This run uses the ASAP7 PDK with modified .lib files. The gates' delay, capacitance and power values were changed, so the results differ from those of the original ASAP7. The other PDK files (.lef, .gds, wire RC) are unchanged.

**src/rtl/compuertas_logicas.sv**
```systemverilog
// Registered basic-logic-gate unit: NOT/AND/OR/XOR/XNOR/NAND plus one
// opcode-selected gate, all captured with one cycle of latency.
module compuertas_logicas #(
  parameter int WIDTH = 1
) (
  input  logic             clk,
  input  logic             rst,
  input  logic             in_valid,
  input  logic [WIDTH-1:0] A,
  input  logic [WIDTH-1:0] B,
  input  logic [2:0]       sel,
  output logic [WIDTH-1:0] Snot,
  output logic [WIDTH-1:0] Sand,
  output logic [WIDTH-1:0] Sor,
  output logic [WIDTH-1:0] Sxor,
  output logic [WIDTH-1:0] Sxnor,
  output logic [WIDTH-1:0] Snand,
  output logic [WIDTH-1:0] Ssel,
  output logic             out_valid
);

  logic [WIDTH-1:0] n_not;
  logic [WIDTH-1:0] n_and;
  logic [WIDTH-1:0] n_or;
  logic [WIDTH-1:0] n_xor;
  logic [WIDTH-1:0] n_sel;

  assign n_not = ~A;
  assign n_and = A & B;
  assign n_or  = A | B;
  assign n_xor = A ^ B;

  always_comb begin
    n_sel = '0;
    unique case (sel)
      3'd0: n_sel = n_not;
      3'd1: n_sel = n_and;
      3'd2: n_sel = n_or;
      3'd3: n_sel = n_xor;
      3'd4: n_sel = ~n_xor;
      3'd5: n_sel = ~n_and;
      3'd6: n_sel = ~n_or;
      3'd7: n_sel = '0;
    endcase
  end

  // Results hold while in_valid is low; only out_valid tracks every edge.
  always_ff @(posedge clk) begin
    if (rst) begin
      Snot      <= '0;
      Sand      <= '0;
      Sor       <= '0;
      Sxor      <= '0;
      Sxnor     <= '0;
      Snand     <= '0;
      Ssel      <= '0;
      out_valid <= 1'b0;
    end else begin
      out_valid <= in_valid;
      if (in_valid) begin
        Snot  <= n_not;
        Sand  <= n_and;
        Sor   <= n_or;
        Sxor  <= n_xor;
        Sxnor <= ~n_xor;
        Snand <= ~n_and;
        Ssel  <= n_sel;
      end
    end
  end

endmodule

```
**config.mk**
```make
export PLATFORM = asap7
export DESIGN_NAME = compuertas_logicas
export DESIGN_NICKNAME = d
export VERILOG_FILES = /design/src/rtl/compuertas_logicas.sv
export SDC_FILE = /design/constraint.sdc
export NUM_CORES = 1
export LEC_CHECK = 0
export ABC_AREA = 1
export BC_NLDM_LIB_FILES = /design/modified/asap7sc7p5t_AO_RVT_FF_nldm_211120.lib /design/modified/asap7sc7p5t_INVBUF_RVT_FF_nldm_220122.lib /design/modified/asap7sc7p5t_OA_RVT_FF_nldm_211120.lib /design/modified/asap7sc7p5t_SIMPLE_RVT_FF_nldm_211120.lib /design/modified/asap7sc7p5t_SEQ_RVT_FF_nldm_220123.lib
export BUFFER_PORTS_ARGS = -buffer_cell BUFx2_ASAP7_75t_R
export CAP_MARGIN = 20
export CORE_MARGIN = 1.2
export CORE_UTILIZATION = 35
export CORNER = BC
export CTS_CLUSTER_DIAMETER = 15
export DETAILED_ROUTE_END_ITERATION = 6
export GPL_TIMING_DRIVEN = 0
export PLACE_DENSITY_LB_ADDON = 0.2
export SYNTH_ARGS = -nofsm -noshare
export SYNTH_HDL_FRONTEND = slang
export SYNTH_SLANG_ARGS = --single-unit
```
**constraint.sdc**
```tcl
# times in ps, capacitances in fF
create_clock -name clk -period 90 [get_ports clk]
set_clock_uncertainty 20 [all_clocks]
set_input_delay 9 -clock clk [delete_from_list [all_inputs] [get_ports clk]]
set_output_delay 9 -clock clk [all_outputs]
set_load 1 [all_outputs]
```
**asap7_excerpts/config.mk**
```make
# From asap7/config.mk (excerpt)
# A value set with ?= is a default, which the design's own settings replace.
export DONT_USE_CELLS          = *x1p*_ASAP7* *xp*_ASAP7*
export DONT_USE_CELLS          += SDF* ICG*
export IO_PLACER_H             ?= M4
export IO_PLACER_V             ?= M5
export MIN_ROUTING_LAYER       ?= M2
export MIN_CLK_ROUTING_LAYER   ?= M4
export MAX_ROUTING_LAYER       ?= M7
```
**asap7_excerpts/tech.lef**
```lef
# From asap7/lef/asap7_tech_1x_201209.lef (excerpt)
LAYER M2
  TYPE ROUTING ;
  DIRECTION HORIZONTAL ;
  WIDTH 0.018 ;
  PITCH 0.045 0.036 ;
END M2
LAYER M3
  TYPE ROUTING ;
  DIRECTION VERTICAL ;
  PITCH 0.036 ;
  WIDTH 0.018 ;
END M3
LAYER M4
  TYPE ROUTING ;
  DIRECTION HORIZONTAL ;
  PITCH 0.048 ;
  WIDTH 0.024 ;
END M4
LAYER M5
  TYPE ROUTING ;
  DIRECTION VERTICAL ;
  PITCH 0.048 ;
  WIDTH 0.024 ;
END M5
LAYER M6
  TYPE ROUTING ;
  DIRECTION HORIZONTAL ;
  PITCH 0.064 ;
  WIDTH 0.032 ;
END M6
LAYER M7
  TYPE ROUTING ;
  DIRECTION VERTICAL ;
  PITCH 0.064 ;
  WIDTH 0.032 ;
  TYPE ROUTING ;
  DIRECTION VERTICAL ;
END M7
# From asap7/lef/asap7sc7p5t_28_R_1x_220121a.lef (excerpt)
SITE asap7sc7p5t
  CLASS CORE ;
  SIZE 0.054 BY 0.270 ;
END asap7sc7p5t
```
**asap7_excerpts/setRC.tcl**
```tcl
# From asap7/setRC.tcl (excerpt)
# Resistance in kohm and capacitance in fF, per um of wire. Final timing uses extracted values instead.
set_layer_rc -layer M2 -resistance 4.62311E-02 -capacitance 1.84542E-01
set_layer_rc -layer M3 -resistance 3.63251E-02 -capacitance 1.53955E-01
set_layer_rc -layer M4 -resistance 2.03083E-02 -capacitance 1.89434E-01
set_layer_rc -layer M5 -resistance 1.93005E-02 -capacitance 1.71593E-01
set_layer_rc -layer M6 -resistance 1.18619E-02 -capacitance 1.76146E-01
set_layer_rc -layer M7 -resistance 1.25311E-02 -capacitance 1.47030E-01
set_wire_rc -signal -resistance 3.23151E-02 -capacitance 1.73323E-01
set_wire_rc -clock -resistance 5.13971E-02 -capacitance 1.44549E-01
```
**asap7_excerpts/modified/cells.lib**
```liberty
/* modified .lib: these are not the original PDK's values */
/* Excerpt of the modified library that the flow read. It holds, for a selection of cell families,
   the type with the most instances after synthesis of run 1. It also covers part of the worst setup
   path after synthesis of run 1. Some of that path's arcs have their delay table, with only the
   index points near the path's slews and loads. Where several tables fit an arc's edges, the
   slowest sets its delay; tables that set no delay on this path are left out. The other tables are
   samples, cut to their first index points. Units and nominal conditions, the same in each file,
   are given once. Other cells, attributes and tables are omitted. */
/* /design/modified/asap7sc7p5t_AO_RVT_FF_nldm_211120.lib (modified) */
library (asap7sc7p5t_AO_RVT_FF_nldm_211120) {
  delay_model : table_lookup;
  capacitive_load_unit (1,ff);
  leakage_power_unit : "1pW";
  time_unit : "1ps";
  voltage_unit : "1V";
  nom_voltage : 0.77;
  lu_table_template (delay_template_7x7_x1) {
    variable_1 : input_net_transition;
    variable_2 : total_output_net_capacitance;
  }
  power_lut_template (power_template_7x7_x1) {
    variable_1 : input_transition_time;
    variable_2 : total_output_net_capacitance;
  }
  cell (AO21x1_ASAP7_75t_R) {
    area : 0.08748;
    leakage_power () {
      value : 113.181;
    }
    pin (Y) {
      direction : output;
      function : "(A1 * A2) + (B)";
      internal_power () {
        related_pin : "B";
        when : "(!A1 * !A2)";
        rise_power (power_template_7x7_x1) {
          index_1 ("5, 10");
          index_2 ("0.72, 1.44");
          values ( \
            "0.129546, 0.13564", \
            "0.123325, 0.12834" \
          );
        }
      }
    }
    pin (A1) {
      direction : input;
      capacitance : 0.731609;
      rise_capacitance : 0.731609;
      fall_capacitance : 0.721684;
    }
    pin (A2) {
      direction : input;
      capacitance : 0.748324;
      rise_capacitance : 0.748324;
      fall_capacitance : 0.748121;
    }
    pin (B) {
      direction : input;
      capacitance : 0.748666;
      rise_capacitance : 0.739645;
      fall_capacitance : 0.748666;
    }
  }
  cell (AO21x2_ASAP7_75t_R) {
    area : 0.10206;
    pin (Y) {
      direction : output;
      function : "(A1 * A2) + (B)";
      timing () {
        related_pin : "B";
        timing_sense : positive_unate;
        timing_type : combinational;
        when : "(!A1 * A2)";
        cell_rise (delay_template_7x7_x1) {
          index_1 ("5, 10, 20");
          index_2 ("1.44, 2.88");
          values ( \
            "7.32995, 8.73307", \
            "8.30558, 9.70759", \
            "9.90537, 11.3245" \
          );
        }
      }
    }
    pin (A1) {
      direction : input;
      capacitance : 0.731169;
      rise_capacitance : 0.731169;
      fall_capacitance : 0.72323;
    }
    pin (A2) {
      direction : input;
      capacitance : 0.749958;
      rise_capacitance : 0.749869;
      fall_capacitance : 0.749958;
    }
    pin (B) {
      direction : input;
      capacitance : 0.750257;
      rise_capacitance : 0.741767;
      fall_capacitance : 0.750257;
    }
  }
}
/* /design/modified/asap7sc7p5t_INVBUF_RVT_FF_nldm_220122.lib (modified) */
library (asap7sc7p5t_INVBUF_RVT_FF_nldm_211120) {
  lu_table_template (delay_template_7x7_x1) {
    variable_1 : input_net_transition;
    variable_2 : total_output_net_capacitance;
  }
  power_lut_template (power_template_7x7_x1) {
    variable_1 : input_transition_time;
    variable_2 : total_output_net_capacitance;
  }
  cell (BUFx6f_ASAP7_75t_R) {
    area : 0.1458;
    leakage_power () {
      value : 448.8;
    }
    pin (Y) {
      direction : output;
      function : "A";
      timing () {
        related_pin : "A";
        timing_sense : positive_unate;
        timing_type : combinational;
        cell_rise (delay_template_7x7_x1) {
          index_1 ("5, 10");
          index_2 ("2.88, 5.76, 11.52");
          values ( \
            "11.0678, 12.7495, 15.6576", \
            "12.6276, 14.3008, 17.1837" \
          );
        }
      }
    }
    pin (A) {
      direction : input;
      capacitance : 1.14652;
      rise_capacitance : 1.14652;
      fall_capacitance : 1.14347;
    }
  }
  cell (INVx1_ASAP7_75t_R) {
    area : 0.04374;
    leakage_power () {
      value : 46.315;
    }
    pin (Y) {
      direction : output;
      function : "!A";
      timing () {
        related_pin : "A";
        timing_sense : negative_unate;
        timing_type : combinational;
        cell_rise (delay_template_7x7_x1) {
          index_1 ("5, 10");
          index_2 ("0.72, 1.44, 2.88");
          values ( \
            "5.14806, 7.10554, 10.9386", \
            "6.61307, 8.77241, 12.5882" \
          );
        }
      }
      internal_power () {
        related_pin : "A";
        rise_power (power_template_7x7_x1) {
          index_1 ("5, 10");
          index_2 ("0.72, 1.44");
          values ( \
            "0.220121, 0.226704", \
            "0.211939, 0.215901" \
          );
        }
      }
    }
    pin (A) {
      direction : input;
      capacitance : 0.758925;
      rise_capacitance : 0.758883;
      fall_capacitance : 0.758925;
    }
  }
}
/* /design/modified/asap7sc7p5t_OA_RVT_FF_nldm_211120.lib (modified) */
library (asap7sc7p5t_OA_RVT_FF_nldm_211120) {
  lu_table_template (delay_template_7x7_x1) {
    variable_1 : input_net_transition;
    variable_2 : total_output_net_capacitance;
  }
  cell (OA21x2_ASAP7_75t_R) {
    area : 0.10206;
    leakage_power () {
      value : 280.591;
    }
    pin (Y) {
      direction : output;
      function : "(A1 * B) + (A2 * B)";
      timing () {
        related_pin : "A1";
        timing_sense : positive_unate;
        timing_type : combinational;
        cell_rise (delay_template_7x7_x1) {
          index_1 ("5, 10");
          index_2 ("1.44, 2.88");
          values ( \
            "12.7819, 14.85", \
            "13.9762, 16.0448" \
          );
        }
      }
    }
    pin (A1) {
      direction : input;
      capacitance : 0.568888;
      rise_capacitance : 0.56131;
      fall_capacitance : 0.568888;
    }
    pin (A2) {
      direction : input;
      capacitance : 0.596611;
      rise_capacitance : 0.596611;
      fall_capacitance : 0.596547;
    }
    pin (B) {
      direction : input;
      capacitance : 0.585415;
      rise_capacitance : 0.585415;
      fall_capacitance : 0.578912;
    }
  }
}
/* /design/modified/asap7sc7p5t_SIMPLE_RVT_FF_nldm_211120.lib (modified) */
library (asap7sc7p5t_SIMPLE_RVT_FF_nldm_250407) {
  lu_table_template (delay_template_7x7) {
    variable_1 : input_net_transition;
    variable_2 : total_output_net_capacitance;
  }
  cell (AND3x2_ASAP7_75t_R) {
    area : 0.10206;
    cell_leakage_power : 183.518;
    leakage_power () {
      value : 183.518;
    }
    pin (Y) {
      direction : output;
      function : "(A * B * C)";
      timing () {
        related_pin : "B";
        timing_sense : positive_unate;
        timing_type : combinational;
        cell_rise (delay_template_7x7) {
          index_1 ("5, 10");
          index_2 ("1.44, 2.88");
          values ( \
            "16.1876, 18.5016", \
            "16.9543, 19.2686" \
          );
        }
      }
    }
    pin (A) {
      direction : input;
      capacitance : 0.529842;
      rise_capacitance : 0.529145;
      fall_capacitance : 0.529842;
    }
    pin (B) {
      direction : input;
      capacitance : 0.495991;
      rise_capacitance : 0.495991;
      fall_capacitance : 0.487094;
    }
    pin (C) {
      direction : input;
      capacitance : 0.52287;
      rise_capacitance : 0.52287;
      fall_capacitance : 0.513278;
    }
  }
  cell (NAND2x1_ASAP7_75t_R) {
    area : 0.08748;
    cell_leakage_power : 105.883;
    leakage_power () {
      value : 105.883;
    }
    pin (Y) {
      direction : output;
      function : "(!A) + (!B)";
      timing () {
        related_pin : "A";
        timing_sense : negative_unate;
        timing_type : combinational;
        cell_rise (delay_template_7x7) {
          index_1 ("5, 10");
          index_2 ("0.72, 1.44");
          values ( \
            "7.28964, 9.17177", \
            "8.83034, 10.7237" \
          );
        }
      }
    }
    pin (A) {
      direction : input;
      capacitance : 0.949502;
      rise_capacitance : 0.949502;
      fall_capacitance : 0.919873;
    }
    pin (B) {
      direction : input;
      capacitance : 0.950884;
      rise_capacitance : 0.949467;
      fall_capacitance : 0.950884;
    }
  }
  cell (NOR2x1_ASAP7_75t_R) {
    area : 0.08748;
    cell_leakage_power : 88.5347;
    leakage_power () {
      value : 88.5347;
    }
    pin (Y) {
      direction : output;
      function : "(!A * !B)";
      timing () {
        related_pin : "A";
        timing_sense : negative_unate;
        timing_type : combinational;
        cell_rise (delay_template_7x7) {
          index_1 ("5, 10");
          index_2 ("0.72, 1.44, 2.88");
          values ( \
            "5.76612, 7.3715, 10.5114", \
            "6.80184, 8.45846, 11.6141" \
          );
        }
      }
    }
    pin (A) {
      direction : input;
      capacitance : 1.10033;
      rise_capacitance : 1.06328;
      fall_capacitance : 1.10033;
    }
    pin (B) {
      direction : input;
      capacitance : 1.11523;
      rise_capacitance : 1.11523;
      fall_capacitance : 1.11325;
    }
  }
  cell (OR3x1_ASAP7_75t_R) {
    area : 0.08748;
    cell_leakage_power : 86.64;
    leakage_power () {
      value : 86.64;
    }
    pin (Y) {
      direction : output;
      function : "(A) + (B) + (C)";
      timing () {
        related_pin : "A";
        timing_sense : positive_unate;
        timing_type : combinational;
        cell_rise (delay_template_7x7) {
          index_1 ("5, 10");
          index_2 ("0.72, 1.44, 2.88");
          values ( \
            "6.09117, 7.36032, 9.73914", \
            "6.94924, 8.21999, 10.6034" \
          );
        }
      }
    }
    pin (A) {
      direction : input;
      capacitance : 0.738675;
      rise_capacitance : 0.738675;
      fall_capacitance : 0.737288;
    }
    pin (B) {
      direction : input;
      capacitance : 0.692901;
      rise_capacitance : 0.67965;
      fall_capacitance : 0.692901;
    }
    pin (C) {
      direction : input;
      capacitance : 0.730283;
      rise_capacitance : 0.715474;
      fall_capacitance : 0.730283;
    }
  }
}
/* /design/modified/asap7sc7p5t_SEQ_RVT_FF_nldm_220123.lib (modified) */
library (asap7sc7p5t_SEQ_RVT_FF_nldm_220123) {
  lu_table_template (delay_template_7x7) {
    variable_1 : input_net_transition;
    variable_2 : total_output_net_capacitance;
  }
  power_lut_template (passive_power_template_7x1) {
    variable_1 : input_transition_time;
  }
  cell (DFFHQNx1_ASAP7_75t_R) {
    area : 0.2916;
    leakage_power () {
      value : 195.907;
    }
    pin (QN) {
      direction : output;
      function : "IQN";
      timing () {
        related_pin : "CLK";
        timing_sense : non_unate;
        timing_type : rising_edge;
        cell_rise (delay_template_7x7) {
          index_1 ("5, 10, 20");
          index_2 ("0.72, 1.44");
          values ( \
            "19.9154, 21.8809", \
            "20.8434, 22.7854", \
            "22.3561, 24.3227" \
          );
        }
      }
    }
    pin (CLK) {
      direction : input;
      capacitance : 0.621192;
      rise_capacitance : 0.615764;
      fall_capacitance : 0.621192;
      internal_power () {
        when : "(!D * !QN)";
        fall_power (passive_power_template_7x1) {
          index_1 ("5, 10, 20");
          values ( \
            "0.656944, 0.651641, 0.646922" \
          );
        }
      }
    }
    pin (D) {
      direction : input;
      capacitance : 0.739406;
      rise_capacitance : 0.739406;
      fall_capacitance : 0.736915;
    }
    ff (IQN,IQNN) {
      clocked_on : "CLK";
      next_state : "!D";
    }
  }
}
```
# results with the modified .lib
# == After elaboration in Yosys (flattened, before gate mapping) ==
# Index checks and enable logic that the tools add are counted.
# classes
n_eq_ne,7
n_mux,1
n_bitwise,7
reduce_logical,1
# op_table
cell,n
$eq A3 B3 Y1 const B,4
$pmux W1 S8,1
$eq A3 B2 Y1 const B,2
$not A1 Y1,4
$eq A3 B1 Y1 const B,1
$logic_not A3 Y1,1
$and A1 B1 Y1,1
$or A1 B1 Y1,1
$xor A1 B1 Y1,1
# word_totals
regBits,8
output_inout_bits,8

# == Longest topological paths before layout ==
# Gate-level depths: netlist of run 1.
# depth
depth_word,3
ltp_mapped,6

# == Worst setup path before layout of run 1 ==
# OpenSTA, ideal clock, no wires.
# synth_path
kind,in2reg
start,in A
end,reg Sxnor
setup_ps,8.8
arrival_ps,59.9
t_required_ps,61.2
path_slack_ps,1.3
path_stages,4
path_cell_list,BUFx6f > AND3x2 > AO21x2 > OA21x2
# synth_between
elab_chain_cells,2
# synth_lines
item,line,source
from (decl),9,"input logic [WIDTH-1:0] A,"
$xor A1 B1 Y1,31,assign n_xor = A ^ B;
$not A1 Y1,65,Sxnor <= ~n_xor;
to (signal assigned),65,
to (decl),16,"output logic [WIDTH-1:0] Sxnor,"
# No other way between the ends.
# A chain may end at the register's enable or synchronous reset.

# == Worst setup path in the final report of run 1 ==
# layout_path
start,reg Snand
end,out Snand
# layout_lines
item,line,source
from (decl),17,"output logic [WIDTH-1:0] Snand,"
from (signal assigned),66,Snand <= ~n_and;
# No word-level cell between the ends.

# == Use of the excerpt's cells after synthesis of run 1 ==
# synth_cells_by_type
lib_cell,n,area_um2
INVx1,13,0.569
DFFHQNx1,8,2.333
AO21x1,6,0.525
OA21x2,4,0.408
NAND2x1,3,0.262
NOR2x1,3,0.262
BUFx6f,2,0.292
AND3x2,1,0.102
AO21x2,1,0.102
OR3x1,1,0.087
other types (8),15,1.691
total,57,6.634

# == Slew, load and delay along the worst setup path after synthesis of run 1 ==
# OpenSTA, ideal clock, no wires.
# synth_path_start
kind,in2reg
input_arrival_ps,9.0
# synth_path_arcs
lib_cell,pins,edges,input_transition_ps,output_load_fF,cell_delay_ps,out_arrival_ps
BUFx6f,A->Y,rise->rise,0.0,6.23,11.4,20.4
AND3x2,B->Y,rise->rise,9.5,2.61,18.8,39.2
AO21x2,B->Y,rise->rise,11.0,1.69,8.7,47.9
OA21x2,A1->Y,rise->rise,5.7,0.74,11.9,59.9
# synth_path_end
arrival_ps,59.9
t_required_ps,61.2
path_slack_ps,1.3

# results with the modified .lib
==> results of run 1 <==
==> path summary, 6_finish.rpt <==
| kind | to | slack, ps | depth (start not counted) |
|---|---|---|---|
| worst max-delay path | Snand | -10 | 2 |
| worst min-delay path | Ssel | 0.07 | 5 |
| worst max register to register | Ssel | 5 | 4 |
| worst min register to register | Snand | 16 | 2 |
==> metrics by stage <==
stage          setup TNS (ps)  area, sq um  hold slack [ps]
6_report                -62.3         10.5           0.0725
5_1_grt                 -85.6         10.5            0.455
4_1_cts                 -61.3         10.4            0.201
3_5_place_dp            -25.4         8.38           -0.926
3_3_place_gp            -25.1         8.38           -0.792
2_1_floorplan               0         6.63            -8.07
==> cells by family after synthesis <==
family	count (synthesis)	synth area share (%)
AOI/OAI and AO/OA	20	33.2
buffers and inverters	18	16.0
and+or+nand+nor	11	15.6
DFF	8	35.2
==> cell usage in the layout, fill, tap and decap left out, drive strengths merged <==
cell	synthesis	routed
DFFHQN	8	8
INV	15	15
NAND2	3	3
NOR2	4	4
OAI21	2	2
OA21	4	4
OR3	1	1
AOI21	5	5
AOI211	2	2
AND2	1	1
AND3	2	2
AO21	7	7
BUF	3	41
==> registers in the layout, summed over array words and instances (netlist names) <==
signal     flops
Sand           1
Snand          1
Snot           1
Sor            1
Ssel           1
Sxnor          1
Sxor           1
out_valid      1
==> critical path, cell delays in order, from the launching register on <==
cell	delay [ps]
DFFHQNx1	24
INVx1	6
BUFx3	12
==> timing repair <==
item | 4_1_cts | 5_1_grt
endpoints found under the hold margin | 8 | 0
hold buffers | 17 | 0
gates resized for setup | 10 | 0
pin swaps | 0 | 0
setup buffers | 5 | 1
endpoints found under the setup margin | 8 | 8
gates cloned | 0 | 0
==> per-layer routing <==
metal  up-vias  wire, um  global-route usage [%]  part of all wire [%]
M2         304        48                    7.14                    37
M6           0         0                       0                     0
M4          16        13                    3.27                    10
M5           0         7                    1.38                   5.4
M3          20        60                    8.15                    46
M7           -         0                       0                     0
M1         254         -                       -                     -
==> layout make-up <==
| class | count | area (sq um) |
|---|---|---|
| fill | 112 | 6.77 |
| inverter | 15 | 0.714 |
| buffer | 3 | 0.379 |
| sequential | 8 | 2.33 |
| timing repair buffer | 35 | 2.76 |
| tap | 30 | 0.875 |
| multi-input combinational | 31 | 3.24 |
| clock buffer | 3 | 0.219 |
==> report_power, final <==
| group | leakage (uW) | internal, uW | switching [uW] | total [uW] |
|---|---|---|---|---|
| Clock | 0.000224 | 42.6 | 49.5 | 92.0 |
| Sequential | 0.00167 | 129 | 5.05 | 134 |
| Combinational | 0.00772 | 59.3 | 47.6 | 107 |
| Total | 0.00962 | 231 | 102 | 333 |
==> flow_summary_export.csv, run 1 <==
group,metric,value,unit
run_status,outcome,"finished, violations left",
run_status,failed_checks,"setup timing",
routing,routed_wl,130,um
synthesis,synth_top_area_share,35.2,%
timing,worst_slack,-9.57,ps
finish,syn_to_final_growth,58.5,%
job,maxCapViolCount,0,
synthesis,ys_seq_area_share,35.2,%
synthesis,synth.top_cells.by_count,"INVx1 (13), DFFHQNx1 (8), AO21x1 (6), AOI21x1 (5), OA21x2 (4)",
placed_design,dp_cells,99,
synthesis,synth-seq-cells,8,
min_path,min_from,"sel[1]",
floorplanning,num_rows,15,
worst_setup_path,worstSetupPathType,"reg2out",
routing,drtIter0Drc,10,
synthesis,syn_area_per_cell,0.116,sq um
synthesis,synth.most_common_cell,"INVx1",
global_routing,grt_overflow,0,
clock_network,clk_pin_slew,12,ps
clock_network,htreeDepth,1,
floorplanning,die_w,6.75,um
worst_setup_path,arrival,71,ps
floorplanning,die-height,6.75,um
placed_design,gp_congestion,0.454,
power_and_ir_drop,power.density,31700,nW/um^2
floorplanning,coreArea,17.3,sq um
timing,drv_slew,0,
timing,setup_viol,8,
synthesis,synthTopCellsByArea,"DFFHQNx1 (35%), AOI21x1 (8.8%), INVx1 (8.6%)",
timing,tightest_slew,29.8,ps
clock_network,cts_buffer_depth,2,
global_routing,grt_pass1_vias,616,
clock_network,clock_sinks,8,
synthesis,async_reset_ff_share,0,%
clock_network,root_buffer,"BUFx2",
synthesis,syn-num-nets,65,
worst_setup_path,critPathRequiredTime,61,ps
synthesis,yosysTopAreaCell,"DFFHQNx1",
worst_setup_path,endpoint_kind,"output port",
placed_design,portBuffers,12,
finish,fin_nets,105,
placed_design,place_ws,-11.5,ps
synthesis,ys.flop_type,"DFFHQNx1",
routing,route.detailed.drc,0,
finish,fin_cells,125,
floorplanning,initial_core_util,38.4,%
worst_setup_path,critPathLaunch,"Snand",
routing,wire_per_inst,1.04,um
finish,antenna_cells,0,
power_and_ir_drop,p_leak,0.00962,uW
power_and_ir_drop,ir_drop,7.32,mV
min_path,min_path_type,"in2reg",
synthesis,synth_cell_types,18,
routing,vias,594,
routing,first_pass_iters,2,
timing,fin_crit_sh,111,%
timing,period_needed,99.6,ps
routing,ant_nets,0,
clock_network,numCtsBuffers,3,
floorplanning,ios,16,
timing,hold_viol,0,
global_routing,grt_usage,4.06,%
synthesis,postSynthCellCount,57,
routing,vias_per_cell,4.75,
timing,rsz0062_at_grt,"true",
clock_network,cts_tree,"done",
placed_design,place_hpwl,89.9,um
floorplanning,die-area,45.6,sq um
finish,finish.utilization,60.8,%
synthesis,synth.cell_area,6.63,sq um
synthesis,yosysWarnings,1,
worst_setup_path,start_kind,"flip-flop",
global_routing,grt_max_degree,9,
worst_setup_path,reg2reg_from,"Ssel",
finish,drive_gt1_share,55.8,%
clock_network,clk_latency,27,ps
timing,slew_headroom,90.7,%
timing,timing.fmax,10.0,GHz
power_and_ir_drop,power,333,uW
worst_setup_path,path_max_fanout,2,
global_routing,grt_pass1_wl,229,um
Note: power is estimated with default switching activity, not from simulation.
==> run 2, diff against run 1 <==
--- a/config.mk
+++ b/config.mk
@@ -9,13 +9,12 @@
 export BC_NLDM_LIB_FILES = /design/modified/asap7sc7p5t_AO_RVT_FF_nldm_211120.lib /design/modified/asap7sc7p5t_INVBUF_RVT_FF_nldm_220122.lib /design/modified/asap7sc7p5t_OA_RVT_FF_nldm_211120.lib /design/modified/asap7sc7p5t_SIMPLE_RVT_FF_nldm_211120.lib /design/modified/asap7sc7p5t_SEQ_RVT_FF_nldm_220123.lib
 export BUFFER_PORTS_ARGS = -buffer_cell BUFx2_ASAP7_75t_R
 export CAP_MARGIN = 20
-export CORE_MARGIN = 1.2
 export CORE_UTILIZATION = 35
 export CORNER = BC
 export CTS_CLUSTER_DIAMETER = 15
 export DETAILED_ROUTE_END_ITERATION = 6
 export GPL_TIMING_DRIVEN = 0
-export PLACE_DENSITY_LB_ADDON = 0.2
+export PLACE_DENSITY = 0.57
 export SYNTH_ARGS = -nofsm -noshare
 export SYNTH_HDL_FRONTEND = slang
 export SYNTH_SLANG_ARGS = --single-unit
# results with the modified .lib
==> run 2 against run 1 <==
  * The run still ends with setup timing unresolved
  * Die area is 11% lower
  * Sequential share of layout area is 0.54 points lower
  * Count of clock-buffer cells in the layout stayed put
  * Core utilization is 0.74 points higher
  * Via count is 1.0% lower
  * Register-to-register slack worse by 3 ps
  * Sequential power hardly changed
  * Flip-flop and latch count stayed put
  * Critical path type unchanged
  * Critical endpoint is now Sor
  * Largest power group unchanged
==> flow_summary_export.csv, run 2 (same netlist as run 1, synthesis figures left out) <==
group,metric,value,unit
run_status,outcome,"finished, violations left",
run_status,failed_checks,"setup timing",
finish,multi_input_area,3.24,sq um
timing,whs,0.588,ps
placed_design,dp_cells,99,
floorplanning,initial_core_util,37.9,%
clock_network,clk_latency,27,ps
clock_network,cts_buffer_depth,2,
floorplanning,die_w,6.35,um
global_routing,grt_pass1_wl,224,um
clock_network,numCtsBuffers,3,
worst_setup_path,path_max_fanout,2,
floorplanning,coreArea,17.5,sq um
floorplanning,die-height,6.35,um
timing,setup_viol,8,
routing,first_pass_iters,2,
placed_design,place_hpwl,91.2,um
clock_network,clock_sinks,8,
timing,period_needed,98.0,ps
placed_design,dpl_cell_area,8.38,sq um
timing,hold_viol,0,
power_and_ir_drop,power,338,uW
power_and_ir_drop,ir_drop,10.6,mV
power_and_ir_drop,power.density,31300,nW/um^2
routing,route.detailed.drc,0,
clock_network,clk_pin_slew,13,ps
worst_setup_path,worstSetupPathType,"reg2out",
routing,drtIter0Drc,2,
timing,fin_crit_sh,109,%
min_path,min_path_type,"in2reg",
placed_design,portBuffers,12,
finish,fin_nets,108,
timing,slew_headroom,90.9,%
global_routing,grt_max_degree,9,
finish,fin_cells,128,
finish,syn_to_final_growth,62.4,%
worst_setup_path,start_kind,"flip-flop",
routing,routed_wl,127,um
finish,drive_gt1_share,57.1,%
floorplanning,die-area,40.4,sq um
placed_design,gp_congestion,0.473,
timing,rsz0062_at_grt,"true",
finish,antenna_cells,0,
worst_setup_path,critPathLaunch,"Sor",
timing,tightest_slew,29.2,ps
worst_setup_path,critPathRequiredTime,61,ps
routing,ant_nets,0,
job,maxCapViolCount,0,
global_routing,grt_overflow,0,
floorplanning,num_rows,15,
power_and_ir_drop,p_leak,0.0101,uW
worst_setup_path,arrival,69,ps
worst_setup_path,reg2reg_from,"Snot",
routing,vias,588,
finish,final_cell_mix,"BUFx2 (24), BUFx3 (18), INVx1 (11)",
finish,layout.filler_cells,101,
worst_setup_path,endpoint_kind,"output port",
timing,worst_slack,-8.04,ps
finish,final-seq-area,2.33,sq um
clock_network,cts_tree,"done",
routing,vias_per_cell,4.59,
timing,timing.fmax,10.2,GHz
routing,wire_per_inst,0.992,um
global_routing,grt_pass1_vias,588,
clock_network,htreeDepth,1,
finish,postLayoutCellArea,10.8,sq um
timing,drv_slew,0,
min_path,min_from,"rst",
clock_network,root_buffer,"BUFx2",
global_routing,grt_usage,4.31,%
placed_design,place_ws,-11.3,ps
finish,final_common_cell,"BUFx2",
floorplanning,ios,16,
==> run 2: cell count changes in the layout (fill, tap and decap cells not counted) <==
cell	previous run	this run
BUFx3	15	18
==> run 2: per-stage QoR <==
stage	TNS [ps]	util, %
2_1_floorplan	0	-
3_3_place_gp	-26.5	47.9
3_5_place_dp	-27.4	47.9
4_1_cts	-60.4	59.7
5_1_grt	-77.2	61.6
6_report	-57.7	61.6
==> run 2: what timing repair did <==
action                                  in CTS  in global routing
pin swaps                                    0                  0
endpoints found under the setup margin       8                 10
hold buffers                                16                  2
setup buffers                                6                  3
hold endpoints to repair                     8                  2
resized for setup                           10                  0
==> run 2: path summary, 6_finish.rpt <==
| check | to | slack [ps] | cells past startpoint |
|---|---|---|---|
| min | out_valid | 0.6 | 4 |
| max | Sor | -8 | 2 |
| min reg2reg | Sor | 7 | 2 |
| max reg2reg | Snot | 2 | 4 |
==> run 2: final cells by class <==
| class | count | area share, % |
|---|---|---|
| clock buffers | 3 | 2.03 |
| multi-input cells | 31 | 30.0 |
| flip-flops and latches | 8 | 21.7 |
| plain buffers | 3 | 3.52 |
| repair buffers | 38 | 28.0 |
| inverters | 15 | 6.63 |
| well taps | 30 | 8.12 |
==> run 2: per-layer routing <==
metal	vias to the layer above	part of all wire, %	routed length [um]	GRT usage, %
M1	260	-	-	-
M2	286	38	48	8.87
M3	30	48	61	8.21
M4	12	9.4	12	3.09
M5	0	3.9	5	0.948
M6	0	0	0	0
M7	-	0	0	0
==> run 2: power by group <==
part / switching, uW / internal [uW] / leakage [uW]
Combinational: 48.3 / 63.1 / 0.00819
Clock: 49.7 / 42.6 / 0.000224
Sequential: 4.84 / 129 / 0.00167
Total: 103 / 235 / 0.0101
==> run 2: worst max-delay path: stages, from the launching register on <==
cell      delay [ps]
DFFHQNx1          24
INVx1              6
BUFx3             12
==> run 3, diff against run 2 <==
--- a/config.mk
+++ b/config.mk
@@ -14,7 +14,8 @@
 export CTS_CLUSTER_DIAMETER = 15
 export DETAILED_ROUTE_END_ITERATION = 6
 export GPL_TIMING_DRIVEN = 0
-export PLACE_DENSITY = 0.57
+export PLACE_DENSITY = 0.59
+export SETUP_SLACK_MARGIN = 5.0
 export SYNTH_ARGS = -nofsm -noshare
 export SYNTH_HDL_FRONTEND = slang
 export SYNTH_SLANG_ARGS = --single-unit
==> constraint.sdc (replaced) <==
# times in ps, capacitances in fF
create_clock -name clk -period 80 [get_ports clk]
set_clock_uncertainty 20 [all_clocks]
set_input_delay 8 -clock clk [delete_from_list [all_inputs] [get_ports clk]]
set_output_delay 8 -clock clk [all_outputs]
set_load 1 [all_outputs]
# results with the modified .lib
==> run 3 against run 2 <==
  * The flow finishes with violations (hold timing, setup timing)
  * Routed wire length up 6.3%
  * Die area unchanged
  * Sequential power up 13%
  * Clock power up 15%
  * Critical path depth unchanged
  * Register-to-register slack worse by 9.7 ps
  * Setup slack worse by 9.7 ps
  * Count of clock-buffer cells in the layout unchanged
  * Total power up 15%
  * First-iteration DRC count rose to 4.5 times the previous value
  * Worst hold slack worse by 3.4 ps
  * Final cell count down 0.78%
  * Critical endpoint is now Sand
  * Largest cell class unchanged
  * Largest power group unchanged
==> flow_summary_export.csv, run 3 (same netlist as run 1, synthesis figures left out) <==
group,metric,value,unit
timing,period_needed,97.7,ps
power_and_ir_drop,p_leak,0.0107,uW
worst_setup_path,r2r_slack,-8,ps
worst_setup_path,endpoint_kind,"output port",
floorplanning,coreArea,17.5,sq um
floorplanning,ios,16,
min_path,min_from,"B",
finish,fin_nets,107,
timing,rsz0062_at_grt,"true",
power_and_ir_drop,ir_drop,6.45,mV
clock_network,root_buffer,"BUFx2",
global_routing,grt_max_degree,9,
power_and_ir_drop,comb_power_share,33.9,%
clock_network,cts_buffer_depth,2,
clock_network,clk_latency,28,ps
routing,route.detailed.drc,0,
placed_design,place_ws,-21.4,ps
global_routing,grtUsagem4,3.09,%
worst_setup_path,arrival,70,ps
placed_design,gp_congestion,0.481,
routing,vias,602,
min_path,min_path_type,"in2reg",
power_and_ir_drop,p_int,269,uW
clock_network,htreeDepth,1,
worst_setup_path,start_kind,"flip-flop",
timing,fin_crit_sh,122,%
global_routing,grt_usage,4.72,%
clock_network,cts_tree,"done",
worst_setup_path,worstSetupPathType,"reg2out",
finish,syn_to_final_growth,68.8,%
finish,antenna_cells,0,
power_and_ir_drop,p_sw,119,uW
worst_setup_path,r2r_end,"Snot",
timing,drv_slew,0,
power_and_ir_drop,pwr-share-clk,27.3,%
placed_design,place_hpwl,88.7,um
placed_design,portBuffers,12,
timing,tightest_slew,30.1,ps
routing,ant_nets,0,
routing,routed_wl,135,um
floorplanning,die-height,6.35,um
timing,worst_slack,-17.7,ps
worst_setup_path,path_max_fanout,2,
finish,final_common_cell,"BUFx2",
floorplanning,die_w,6.35,um
power_and_ir_drop,pwr-share-seq,38.8,%
power_and_ir_drop,power.density,34600,nW/um^2
global_routing,grt_overflow,0,
global_routing,m3_usage,9.54,%
floorplanning,initial_core_util,37.9,%
worst_setup_path,reg2regPathDepth,4,
power_and_ir_drop,power,388,uW
timing,whs,-2.82,ps
global_routing,top_usage_layer,"M3",
timing,setup_viol,12,
routing,drtIter0Drc,9,
timing,timing.fmax,10.2,GHz
floorplanning,num_rows,15,
global_routing,grt_pass1_wl,242,um
finish,drive_gt1_share,58.8,%
routing,wl_m3,63,um
run_status,failed_checks,"hold timing, setup timing",
global_routing,groute.layer.m2.usage,8.70,%
routing,first_pass_iters,2,
routing,wl_m4,14,um
timing,slew_headroom,90.6,%
min_path,holdPathStages,4,
clock_network,clk_pin_slew,13,ps
worst_setup_path,critPathRequiredTime,52,ps
worst_setup_path,reg2reg_from,"Snot",
run_status,outcome,"finished, violations left",
min_path,worstHoldEndpoint,"Snand",
timing,hold_viol,4,
job,maxCapViolCount,0,
routing,vias_per_cell,4.74,
power_and_ir_drop,p_sw_share,30.6,%
global_routing,grt_pass1_vias,622,
finish,final_cell_mix,"BUFx2 (23), BUFx3 (16), INVx1 (9)",
routing,wire_per_inst,1.06,um
floorplanning,die-area,40.4,sq um
clock_network,clock_sinks,8,
routing,wl_m2,50,um
clock_network,numCtsBuffers,3,
## run 3: cell count changes in the layout (fill, tap and decap cells not counted), sizes merged
cell / before / now
BUF: 44 / 43
## run 3: area by class of cell
| type | count | area, sq um |
|---|---|---|
| clock buffers | 3 | 0.219 |
| inverters | 15 | 0.758 |
| well taps | 30 | 0.875 |
| flip-flops and latches | 8 | 2.33 |
| fillers | 115 | 6.30 |
| plain buffers | 3 | 0.671 |
| multi-input cells | 31 | 3.34 |
| repair buffers | 37 | 3.00 |
## run 3: metrics by stage
step	cell area, sq um	instances	setup TNS [ps]	utilization, %	hold slack [ps]
floorplan	7.07	57	-9.05	-	-9.07
global placement	8.82	99	-60.4	50.4	-2.60
detailed placement	8.82	99	-61.8	50.4	-2.91
CTS	10.9	125	-150	62.5	0.194
global route	11.2	127	-171	64.0	-1.83
finish	11.2	127	-149	64.0	-2.82
## run 3: power by group through the flow
stage	combinational, uW	sequential, uW	clock [uW]
after floorplan	71.6	155	0
after global placement	93.9	155	0
after detailed placement	93.9	155	0
after CTS	126	151	105
after global routing	137	151	111
final	131	151	106
## run 3: how the worst max path moves through the flow
| stage | endpoint | depth (start not counted) | slack, ps | start |
|---|---|---|---|---|
| after floorplan | Sxnor | 4 | -3 | A |
| after global placement | Ssel | 6 | -21 | B |
| after detailed placement | Ssel | 6 | -21 | B |
| after CTS | Snand | 2 | -19 | Snand |
| after global routing | Sand | 2 | -20 | Sand |
| final | Sand | 2 | -18 | Sand |
## run 3: repair_timing
item                       4_1_cts  5_1_grt
hold endpoints to repair         8        6
resized for setup                9        5
setup endpoints to repair        9       14
hold buffers                    17        4
setup buffers                    6        4
pin swaps                        1        0
## run 3: critical path, cell delays in order (launching register included)
cell and delay (ps):
DFFHQNx1 24, INVx2 6, BUFx3 12
## run 3: routing by layer
layer  up-vias  part of all wire, %
M7           -                    0
M6           0                    0
M5           0                  5.2
M4          12                   10
M3          27                   47
M2         305                   37
M1         258                    -
